<file path="config.mk">
export PLATFORM = ihp-sg13g2
export DESIGN_NAME = fetch_unit
export DESIGN_NICKNAME = d
export VERILOG_FILES = /design/src/rtl/mips_fetch_pkg.sv /design/src/rtl/next_pc_sel.sv /design/src/rtl/fetch_unit.sv
export SDC_FILE = /design/constraint.sdc
export NUM_CORES = 1
export LEC_CHECK = 0
export BUFFER_PORTS_ARGS = -buffer_cell sg13g2_buf_4
export CORE_MARGIN = 18
export CORE_UTILIZATION = 35
export DETAILED_ROUTE_END_ITERATION = 7
export GPL_ROUTABILITY_DRIVEN = 0
export SETUP_SLACK_MARGIN = 0.5
export SLEW_MARGIN = 25
export SYNTH_ARGS = -nofsm -noshare
export SYNTH_HDL_FRONTEND = slang
export SYNTH_HIERARCHICAL = 1
export SYNTH_SLANG_ARGS = --single-unit
</file>
<file path="constraint.sdc">
create_clock -name clk -period 3.1 [get_ports clk]
set_input_delay 0.31 -clock clk [delete_from_list [all_inputs] [get_ports clk]]
set_output_delay 0.31 -clock clk [all_outputs]
set_load 0.005 [all_outputs]
</file>
<file path="src/rtl/mips_fetch_pkg.sv">
// mips_fetch_pkg
// Shared definitions for the MIPS instruction-fetch stage:
//   - fetch_state_e : fetch FSM states (BOOT, FETCH, HOLD)
//   - JMP_*         : one-hot jump codes driven by the controller
//   - NOP           : instruction word substituted when a fetch times out
package mips_fetch_pkg;

    typedef enum logic [1:0] {
        BOOT  = 2'd0,
        FETCH = 2'd1,
        HOLD  = 2'd2
    } fetch_state_e;

    localparam logic [3:0] JMP_J    = 4'b0001;
    localparam logic [3:0] JMP_JAL  = 4'b0010;
    localparam logic [3:0] JMP_JR   = 4'b0100;
    localparam logic [3:0] JMP_JALR = 4'b1000;

    localparam logic [31:0] NOP = 32'h0000_0000;

endpackage

</file>
<file path="src/rtl/next_pc_sel.sv">
// next_pc_sel
// Purely combinational next-PC selection for the fetch stage.
// Ports:
//   pc_plus4    in  32  address of the sequentially next instruction
//   instr_index in  26  jump target field of the current instruction
//   jump        in  4   one-hot jump code (J, JAL, JR, JALR)
//   pcsrc       in  1   branch taken
//   imm         in  32  sign-extended branch word offset
//   jr_target   in  32  register value for JR/JALR
//   next_pc     out 32  selected next PC
module next_pc_sel
    import mips_fetch_pkg::*;
(
    input  logic [31:0] pc_plus4,
    input  logic [25:0] instr_index,
    input  logic [3:0]  jump,
    input  logic        pcsrc,
    input  logic [31:0] imm,
    input  logic [31:0] jr_target,
    output logic [31:0] next_pc
);

    logic [31:0] jump_target;
    logic [31:0] reg_target;
    logic [31:0] branch_target;
    logic        is_direct_jump;
    logic        is_reg_jump;

    assign jump_target   = {pc_plus4[31:28], instr_index, 2'b00};
    assign reg_target    = jr_target & 32'hFFFF_FFFC;
    assign branch_target = pc_plus4 + (imm << 2);

    // If several jump bits are set the lowest one wins, so any J/JAL bit
    // beats any JR/JALR bit. Jumps of either kind override a taken branch.
    assign is_direct_jump = |(jump & (JMP_J | JMP_JAL));
    assign is_reg_jump    = |(jump & (JMP_JR | JMP_JALR));

    always_comb begin
        next_pc = pc_plus4;
        if (is_direct_jump) begin
            next_pc = jump_target;
        end else if (is_reg_jump) begin
            next_pc = reg_target;
        end else if (pcsrc) begin
            next_pc = branch_target;
        end
    end

endmodule

</file>
<file path="src/rtl/fetch_unit.sv">
// fetch_unit
// Instruction-fetch stage feeding the MIPS controller/datapath. Holds the PC,
// fetches one word at a time over a req/ack handshake, presents it until the
// datapath retires it, then moves to the next PC chosen by the controller.
// A fetch that waits TIMEOUT cycles without ack is replaced by a NOP and
// flags fetch_err (sticky until reset).
// Ports:
//   clk, reset                      clock (rising edge), async active-low reset
//   imem_req/imem_addr              fetch request and address (= pc)
//   imem_ack/imem_rdata             memory response
//   instr/instr_valid               registered instruction awaiting retirement
//   pc/pc_plus4                     current instruction address and pc + 4
//   advance                         datapath retires the current instruction
//   pcsrc/jump/imm/jr_target        controller next-PC controls
//   fetch_err                       sticky fetch-timeout flag
module fetch_unit
    import mips_fetch_pkg::*;
#(
    parameter logic [31:0] RESET_PC = 32'h0000_0000,
    parameter int unsigned TIMEOUT  = 15
) (
    input  logic        clk,
    input  logic        reset,
    output logic        imem_req,
    output logic [31:0] imem_addr,
    input  logic        imem_ack,
    input  logic [31:0] imem_rdata,
    output logic [31:0] instr,
    output logic        instr_valid,
    output logic [31:0] pc,
    output logic [31:0] pc_plus4,
    input  logic        advance,
    input  logic        pcsrc,
    input  logic [3:0]  jump,
    input  logic [31:0] imm,
    input  logic [31:0] jr_target,
    output logic        fetch_err
);

    // The counter holds the number of ack-less FETCH cycles already elapsed,
    // so expiry happens on the edge that ends the TIMEOUT-th such cycle.
    localparam logic [7:0] WAIT_LIMIT = 8'(TIMEOUT - 1);

    fetch_state_e state_q, state_d;
    logic [31:0]  pc_q, pc_d;
    logic [31:0]  instr_q, instr_d;
    logic         valid_q, valid_d;
    logic         err_q, err_d;
    logic         req_q, req_d;
    logic [7:0]   wait_q, wait_d;
    logic [31:0]  next_pc;

    assign pc_plus4    = pc_q + 32'd4;
    assign pc          = pc_q;
    assign imem_addr   = pc_q;
    assign imem_req    = req_q;
    assign instr       = instr_q;
    assign instr_valid = valid_q;
    assign fetch_err   = err_q;

    next_pc_sel u_next_pc_sel (
        .pc_plus4    (pc_plus4),
        .instr_index (instr_q[25:0]),
        .jump        (jump),
        .pcsrc       (pcsrc),
        .imm         (imm),
        .jr_target   (jr_target),
        .next_pc     (next_pc)
    );

    always_comb begin
        state_d = state_q;
        pc_d    = pc_q;
        instr_d = instr_q;
        valid_d = valid_q;
        err_d   = err_q;
        wait_d  = wait_q;
        case (state_q)
            BOOT: begin
                state_d = FETCH;
                wait_d  = 8'd0;
            end
            FETCH: begin
                // An ack arriving on the expiry cycle still delivers real data.
                if (imem_ack) begin
                    instr_d = imem_rdata;
                    valid_d = 1'b1;
                    state_d = HOLD;
                end else if (wait_q == WAIT_LIMIT) begin
                    instr_d = NOP;
                    valid_d = 1'b1;
                    err_d   = 1'b1;
                    state_d = HOLD;
                end else begin
                    wait_d = wait_q + 8'd1;
                end
            end
            HOLD: begin
                if (advance) begin
                    pc_d    = next_pc;
                    valid_d = 1'b0;
                    wait_d  = 8'd0;
                    state_d = FETCH;
                end
            end
            default: begin
                state_d = BOOT;
            end
        endcase
        // Registered request follows the state being entered, so it rises on
        // the same edge that enters FETCH and falls on the edge that leaves it.
        req_d = (state_d == FETCH);
    end

    always_ff @(posedge clk or negedge reset) begin
        if (!reset) begin
            state_q <= BOOT;
            pc_q    <= RESET_PC;
            instr_q <= NOP;
            valid_q <= 1'b0;
            err_q   <= 1'b0;
            req_q   <= 1'b0;
            wait_q  <= 8'd0;
        end else begin
            state_q <= state_d;
            pc_q    <= pc_d;
            instr_q <= instr_d;
            valid_q <= valid_d;
            err_q   <= err_d;
            req_q   <= req_d;
            wait_q  <= wait_d;
        end
    end

endmodule

</file>
Word level (Yosys, flattened, before mapping)
Cells that the tools add are included.
{"block": "totals", "regBits": 77, "input_bits": 105, "out_inout_bits": 131, "elab_cells": 47}
{"block": "op_classes", "n_addsub": 3, "n_eq_ne": 8, "n_mux": 17, "n_bitwise": 1, "reduce_logical": 11}
{"operator": "32-bit two-way mux", "count": 5}
{"operator": "32-bit by 3-bit adder with 32-bit output, second input constant", "count": 1}
{"operator": "32-bit adder", "count": 1}
{"operator": "8-bit two-way mux", "count": 3}
{"operator": "8-bit case mux with 3 select lines", "count": 1}
{"operator": "8-bit by 1-bit adder with 8-bit output, second input constant", "count": 1}
{"operator": "8-bit by 4-bit == test with 1-bit output, second input constant", "count": 1}
{"operator": "2-bit two-way mux", "count": 3}
{"operator": "2-bit != test, second input constant", "count": 3}
{"operator": "2-bit case mux with 3 select lines", "count": 1}
{"operator": "3-bit AND reduction", "count": 2}
{"operator": "2-bit by 1-bit == test with 1-bit output, second input constant", "count": 2}
{"operator": "2-bit AND reduction", "count": 2}
{"operator": "4-bit AND reduction", "count": 1}
{"operator": "2-bit nonzero test", "count": 2}
{"operator": "2-bit OR reduction", "count": 2}
{"operator": "1-bit two-way mux", "count": 3}
{"operator": "3-bit != test, second input constant", "count": 1}
{"operator": "3-bit nonzero test", "count": 1}
{"operator": "2-bit == test, second input constant", "count": 1}
{"operator": "2-bit logical NOT", "count": 1}
{"operator": "1-bit case mux with 2 select lines", "count": 1}
{"operator": "1-bit NOT", "count": 1}

Logic depth before layout (Yosys ltp)
Gate-level depths: netlist (run 1).
{"block": "depth", "ltp_word": 5, "depth_mapped": 21, "mapped_depth_nobuf": 17}

By module
Netlist (run 1), hierarchy kept.
{"module": "fetch_unit", "instances": 1, "cells_each": 399, "area_each_um2": 7005.3, "seq_area_each_um2": 3723.1}
{"module": "next_pc_sel", "instances": 1, "cells_each": 423, "area_each_um2": 4374.1, "seq_area_each_um2": 0.0}

Least setup slack after synthesis (run 1)
OpenSTA, ideal clock, no wires.
{"block": "synth_timing", "path_kind": "register -> register", "start": "register pc_q[2], in the netlist imem_addr[2]", "end": "register pc_q[31], in the netlist imem_addr[31]", "setup_time_ps": 122, "t_arrival_ps": 2881, "t_required_ps": 2978, "slack_ps": 97, "path_stages_with_launch": 22, "path_buffers": 4, "synth_period_minus_slack_ps": 3003, "path_cell_list": "dfrbpq_1 > nand4_1 > or4_1 > buf_8 > buf_16 > nor2_1 > xnor2_1 > buf_8 > xor2_1 > nand4_1 > nor4_1 > o21ai_1 > nand4_1 > buf_4 > a22oi_1 > nor4_1 > a21o_1 > a221oi_1 > xnor2_1 > a221oi_1 > a221oi_1 > mux2_1"}
{"block": "synth_between", "elab_chain_len": 5}
{"item": "from (decl)", "line": "fetch_unit.sv:45", "text": "logic [31:0] pc_q, pc_d;"}
{"item": "from (signal assigned)", "line": "fetch_unit.sv:126", "text": "pc_q <= pc_d;"}
{"item": "32-bit by 3-bit adder with 32-bit output", "line": "fetch_unit.sv:53", "text": "assign pc_plus4 = pc_q + 32'd4;"}
{"item": "via pc_plus4[18]", "line": "fetch_unit.sv:31", "text": "output logic [31:0] pc_plus4,"}
{"item": "32-bit adder", "line": "next_pc_sel.sv:31", "text": "assign branch_target = pc_plus4 + (imm << 2);"}
{"item": "32-bit two-way mux", "line": "next_pc_sel.sv:44", "text": "end else if (pcsrc) begin"}
{"item": "32-bit two-way mux", "line": "next_pc_sel.sv:42", "text": "end else if (is_reg_jump) begin"}
{"item": "32-bit two-way mux", "line": "next_pc_sel.sv:40", "text": "if (is_direct_jump) begin"}
{"item": "via next_pc[31]", "line": "fetch_unit.sv:51", "text": "logic [31:0] next_pc;"}
The timed path passes the listed nets, and every way through them passes these cells.
A chain may end at the register's enable or synchronous reset.

Worst setup path after layout (run 1)
{"block": "layout_timing", "start": "register pc_q[9], in the netlist imem_addr[9]", "end": "output port pc_plus4[12]"}
{"block": "layout_between", "elab_chain_len": 1}
{"item": "32-bit by 3-bit adder with 32-bit output", "line": "fetch_unit.sv:53"}
{"item": "to (decl)", "line": "fetch_unit.sv:31"}
No other way between the ends.

==> results of run 1 <==
## flip-flops by register name, summed over array words and instances, names as in the netlist
register,cells
imem_addr,32
instr,32
wait_q,8
fetch_err,1
state_q,2
instr_valid,1
## logic make-up (layout without fill, tap and decap cells)
logic type / after synthesis / count (layout) / synth area share, %
buffers and inverters: 143 / 587 / 10.4
AOI/OAI and AO/OA: 166 / 166 / 14.8
muxes: 44 / 44 / 7.02
and+or+nand+nor: 309 / 309 / 24.4
xor gates and xnor gates: 84 / 84 / 10.7
DFF: 76 / 76 / 32.7
## worst max-delay path, delay by kind of cell (launching register included)
| kind | cells | cell delay (ns) |
|---|---|---|
| xor+xnor | 1 | 0.18 |
| buf+inv | 27 | 2.01 |
| flops | 1 | 0.20 |
| simple gates | 3 | 0.30 |
## where the power goes
group          switching [mW]  internal [mW]
registers               0.257           1.90
clock network           0.346          0.812
logic                    1.62           1.82
total                    2.22           4.54
## placed cells by master (no fill, tap or decap), drive strengths merged, types with 13 or more instances in the layout
cell type  synthesis  layout
a22oi             13      13
nor3              20      20
o21ai             85      85
nand4             14      14
nand2            100     100
xnor2             46      46
nand3             36      36
xor2              38      38
nor2              71      71
dfrbpq            76      76
a21oi             37      37
inv               68      72
mux2              44      44
buf               75     515
a21o              20      20
## layout make-up
cell class	count	area [um^2]
sequential	76	3730
timing repair buffer	488	5410
clock inverter	4	21.8
clock buffer	27	822
multi-input combinational	603	6620
fill	1845	15000
inverter	68	370
## per-layer routing
metal | wire length (um) | share of wire (%)
Metal4 | 1670 | 4.9
Metal3 | 13800 | 40
Metal5 | 6 | 0.018
Metal2 | 18700 | 55
## worst max-delay path by stage
| stage | cells past startpoint | from | slack, ns | endpoint |
|---|---|---|---|---|
| 2_1_floorplan | 20 | imem_addr[3] | 0.19 | imem_addr[31] |
| 3_3_place_gp | 19 | imem_addr[3] | 0.06 | imem_addr[31] |
| 3_5_place_dp | 19 | imem_addr[3] | 0.004 | imem_addr[31] |
| 4_1_cts | 22 | imem_addr[2] | 0.11 | imem_addr[31] |
| 5_1_grt | 30 | imem_addr[3] | -0.38 | pc_plus4[13] |
| 6_report | 31 | imem_addr[9] | -0.21 | pc_plus4[12] |
## per-stage QoR
stage / setup WS, ns / power [mW]
floorplan: 0.186 / 3.66
global placement: 0.0565 / 5.04
detailed placement: 0.00393 / 5.08
CTS: 0.106 / 6.60
global route: -0.382 / 7.17
finish: -0.211 / 6.76
## what timing repair did
action,CTS,global route
pin swaps,50,30
gates resized for setup,22,31
setup buffers,150,16
hold endpoints to repair,0,0
setup endpoints to repair,16,25
==> metrics.cfg, run 1 <==
[logic_synthesis]
avgSynthCellArea_um2 = 13.8
yosys_warnings = 4
yosys.cell_count.top_type = nand2_1
ys.flop_type = dfrbpq_1
synth_top_area_share_pct = 32.7
synth_seq_cells = 76
synth_top_cell_by_area = dfrbpq_1
synth_seq_area_share_pct = 32.7
synth_area_leaders = dfrbpq_1, mux2_1, o21ai_1
netlist_instances = 822
synth_cell_type_count = 36
syn_nets = 927
syn_area_um2 = 11400
yosys-top-cells-count = nand2_1, o21ai_1, dfrbpq_1

[floorplan]
ios = 236
fp.dieW_um = 216
dieArea_um2 = 46800
num_tap_cells = 0
die_h_um = 216
initial_core_util_pct = 35.6
core-area_um2 = 32000
rows = 47

[drt]
first_pass_iters = 4
vias_per_cell = 5.64
ant_nets = 0
drc = 0
via_count = 7139
first_iter_violations = 344
wire_per_inst_um = 27.0
wirelength_mm = 34.2

[cts]
cts_root_buf = buf_8
htreeDepth = 4
clock_sinks = 76
cts_buffers = 17
hold_buffers = 0
clock_latency_ns = 0.30
clkTransAtPathRegs_ns = 0.03
cts_tree = built
clk_path_buf_depth = 2

[grt]
grt_pass1_wl_mm = 50.2
use_metal2_pct = 24.8
grt_usage_pct = 9.46
grtUsagemetal4_pct = 0.541
grt.metal3_usage_pct = 13.8
grt_pass1_vias = 7098
grt_max_degree = 17
grt-busiest-layer = Metal2
antenna_found_initial = 0
overflow = 0

[critical_path]
ff2ff_path_depth = 23
cp.required_ns = 2.79
critPathLaunchType = flop
crit_type = reg2out
critPathMaxStageDelay_ns = 0.20
cp-end-kind = output pin
cp.arrival_ns = 3.00
critPathSlowestCell = dfrbpq_1
r2r_slack_ns = -0.09
regToRegStartpoint = imem_addr[3]
cp_common_cell = buf_1
r2r-end = imem_addr[31]
cp_max_fo = 4

[timing]
worstMarginPinSlew_ns = 0.518
drv_fanout = 1
hold_viol = 0
max-slew-margin-rel_pct = 79.3
skew_ns = 0.00585
finalMaxSlewViolations = 0
whs_ns = 0.167
setup-tns-final_ns = -0.793
finalSetupViolCount = 10
grt_setup_unrepaired = yes
period_needed_ns = 3.31
fin_ws_ns = -0.211
final_min_period_over_clock_period_pct = 107
fmax_mhz = 302

[place]
dpl.hpwl_mm = 26.1
dpl.cell_count = 1069
dpl_cell_area_um2 = 14600
port_buffers = 231

[layout]
syn2layout_area_growth_pct = 49.1
fin_area_um2 = 17000
instances_no_fill = 1266
drive_above_1_share_pct = 26.8
diodes = 0
fin_util_pct = 53.1
fin_nets = 1359

[outcome]
outcome = finished, violations left
failed_checks = max-fanout violations, negative setup slack

[min_path]
hp-start = imem_rdata[20]
min_delay_worst_endpoint = instr[20]
hold_depth = 3
hold_class = in2reg

[power_and_ir_drop]
ir_worst_vdd_mv = 10.9
leakagePower_nw = 1070
p_per_area_nw_per_um2 = 398

[job]
maxCapViolations = 0

Power figures use the tool's default switching activity.
==> run 2: changes to the inputs <==
--- a/config.mk
+++ b/config.mk
@@ -10,6 +10,7 @@
 export CORE_UTILIZATION = 35
 export DETAILED_ROUTE_END_ITERATION = 7
 export GPL_ROUTABILITY_DRIVEN = 0
+export MAX_ROUTING_LAYER = Metal4
 export SETUP_SLACK_MARGIN = 0.5
 export SLEW_MARGIN = 25
 export SYNTH_ARGS = -nofsm -noshare
==> run 2 against run 1 <==
Compared with the run above:
- the run still ends with max-fanout violations, negative setup slack unresolved
- critical path type unchanged
- largest power group unchanged
- die area is the same
- critical path depth shrank 1
- first-iteration DRC count shrank 9.6%
==> metrics.cfg, run 2 (synthesis results as in run 1) <==
[outcome]
outcome = finished, violations left  ; unchanged
failed_checks = max-fanout violations, negative setup slack  ; unchanged

[grt]
antenna_found_initial = 0  ; unchanged
overflow = 0  ; unchanged
grt_usage_pct = 13.1  ; was 9.46%
grt_pass1_vias = 7129  ; was 7,098
grt_pass1_wl_mm = 50.2  ; unchanged
grt_max_degree = 17  ; unchanged

[drt]
via_count = 7157  ; was 7,139
highest_layer = Metal4  ; was Metal5
drc = 0  ; unchanged
metal2_length_mm = 18.8  ; was 18.7 mm
ant_nets = 0  ; unchanged
wire_per_inst_um = 27.0  ; about the same
wl_metal3_mm = 13.8  ; about the same
wirelength_mm = 34.2  ; about the same
vias_per_cell = 5.65  ; was 5.64
first_pass_iters = 4  ; unchanged
first_iter_violations = 311  ; was 344
dr_wl_metal4_mm = 1.60  ; was 1.67 mm

[floorplan]
fp.dieW_um = 216  ; unchanged
ios = 236  ; unchanged
die_h_um = 216  ; unchanged
rows = 47  ; unchanged
dieArea_um2 = 46800  ; unchanged
core-area_um2 = 32000  ; unchanged
num_tap_cells = 0  ; unchanged
initial_core_util_pct = 35.6  ; unchanged

[layout]
fin_area_um2 = 17000  ; about the same
regArea_um2 = 3730  ; unchanged
syn2layout_area_growth_pct = 49.4  ; was 49.1%
fin_util_pct = 53.2  ; was 53.1%
diodes = 0  ; unchanged
nFillCells = 1845  ; unchanged
multi_input_area_um2 = 6620  ; about the same
fin_nets = 1359  ; unchanged
drive_above_1_share_pct = 27.6  ; was 26.8%
layout_common_cells = buf_4, buf_1, nand2_1  ; unchanged
layout_commonest_cell = buf_4  ; unchanged

[place]
dpl.hpwl_mm = 26.1  ; unchanged
dpl_cell_area_um2 = 14600  ; unchanged
dp_slack_ns = 0.00393  ; unchanged
port_buffers = 231  ; unchanged

[critical_path]
cp.required_ns = 2.79  ; about the same
cp_max_fo = 4  ; unchanged
cp.arrival_ns = 2.96  ; was 3.00 ns
critPathLaunchType = flop  ; unchanged
ff2ff_path_depth = 26  ; was 23
critPathMaxStageDelay_ns = 0.19  ; was 0.20 ns
critPathSlowestCell = xnor2_1  ; was dfrbpq_1
cp_common_cell = buf_2  ; was buf_1
crit_type = reg2out  ; unchanged
cp-end-kind = output pin  ; unchanged

[power_and_ir_drop]
ir_worst_vdd_mv = 11.0  ; was 10.9 mV
total_power_mw = 6.78  ; was 6.76 mW
pwr-share-comb_pct = 51.1  ; was 50.9%
p_per_area_nw_per_um2 = 399  ; was 398 nW/um^2
p_sw_mw = 2.22  ; about the same
leakagePower_nw = 1060  ; was 1070 nW
p_int_mw = 4.55  ; was 4.54 mW
switching_share_pct = 32.8  ; was 32.9%
seq_power_share_pct = 31.9  ; about the same
pwr-share-clk_pct = 17.1  ; about the same

[timing]
drv_fanout = 1  ; unchanged
setup-tns-final_ns = -0.755  ; was -0.793 ns
max-slew-margin-rel_pct = 79.6  ; was 79.3%
fin_ws_ns = -0.166  ; was -0.211 ns
grt_setup_unrepaired = yes  ; unchanged
worstMarginPinSlew_ns = 0.513  ; was 0.518 ns
final_min_period_over_clock_period_pct = 105  ; was 107%
fmax_mhz = 306  ; was 302 MHz
finalMaxSlewViolations = 0  ; unchanged
period_needed_ns = 3.27  ; was 3.31 ns
hold_viol = 0  ; unchanged
finalSetupViolCount = 10  ; unchanged
skew_ns = 0.00904  ; was 0.00585 ns

[cts]
htreeDepth = 4  ; unchanged
cts_tree = built  ; unchanged
clkTransAtPathRegs_ns = 0.03  ; about the same
clk_path_buf_depth = 2  ; unchanged
cts_buffers = 17  ; unchanged
clock_sinks = 76  ; unchanged
cts_root_buf = buf_8  ; unchanged
clock_latency_ns = 0.30  ; about the same

[min_path]
hold_class = in2reg  ; unchanged
hold_depth = 3  ; unchanged

[job]
maxCapViolations = 0  ; unchanged

==> run 2: stage by stage <==
stage	hold slack, ns	cells
3_5_place_dp	0.277	1069
6_report	0.164	1266
2_1_floorplan	0.267	822
4_1_cts	0.151	1250
3_3_place_gp	0.273	1069
5_1_grt	0.138	1266
==> run 2: path summary, 6_finish.rpt <==
kind,slack [ns],end,start
min in group asynchronous,0.22,imem_addr[0],reset
hold reg to reg,0.29,fetch_err,fetch_err
max in group asynchronous,2.13,instr[0],reset
setup reg to reg,-0.11,imem_addr[17],imem_addr[3]
hold / removal,0.16,instr[20],imem_rdata[20]
setup / recovery,-0.17,pc_plus4[13],imem_addr[3]
==> run 2: what timing repair did <==
action,4_1_cts,5_1_grt
setup endpoints to repair,16,25
gates resized for setup,22,42
pin swaps,50,30
hold buffers,0,0
endpoints found under the hold margin,0,0
setup buffers,150,16
==> run 2: cell type report <==
type                       instances  area share [%]
multi-input combinational        603            39.0
clock inverter                     4           0.128
sequential                        76            21.9
clock buffer                      27            4.83
timing repair buffer             488            32.0
inverter                          68            2.18
==> run 2: worst max-delay path: cells and delay by family, from the launching register on <==
kind	cells	cell delay, ns
xor+xnor	1	0.19
flops	1	0.18
buf+inv	26	1.93
simple gates	3	0.34
==> run 2: power groups by stage <==
stage / Sequential [mW] / Clock (mW) / Combinational, mW
finish: 2.16 / 1.16 / 3.46
global route: 2.21 / 1.22 / 3.76
CTS: 2.17 / 1.17 / 3.26
detailed placement: 2.18 / 0 / 2.90
global placement: 2.17 / 0 / 2.87
floorplan: 2.14 / 0 / 1.52
==> run 2: routing by layer <==
layer   up-vias  global-route usage, %
Metal2     3249                   24.7
Metal5        -                      -
Metal4        0                  0.532
Metal1     3682                      -
Metal3      226                   13.8
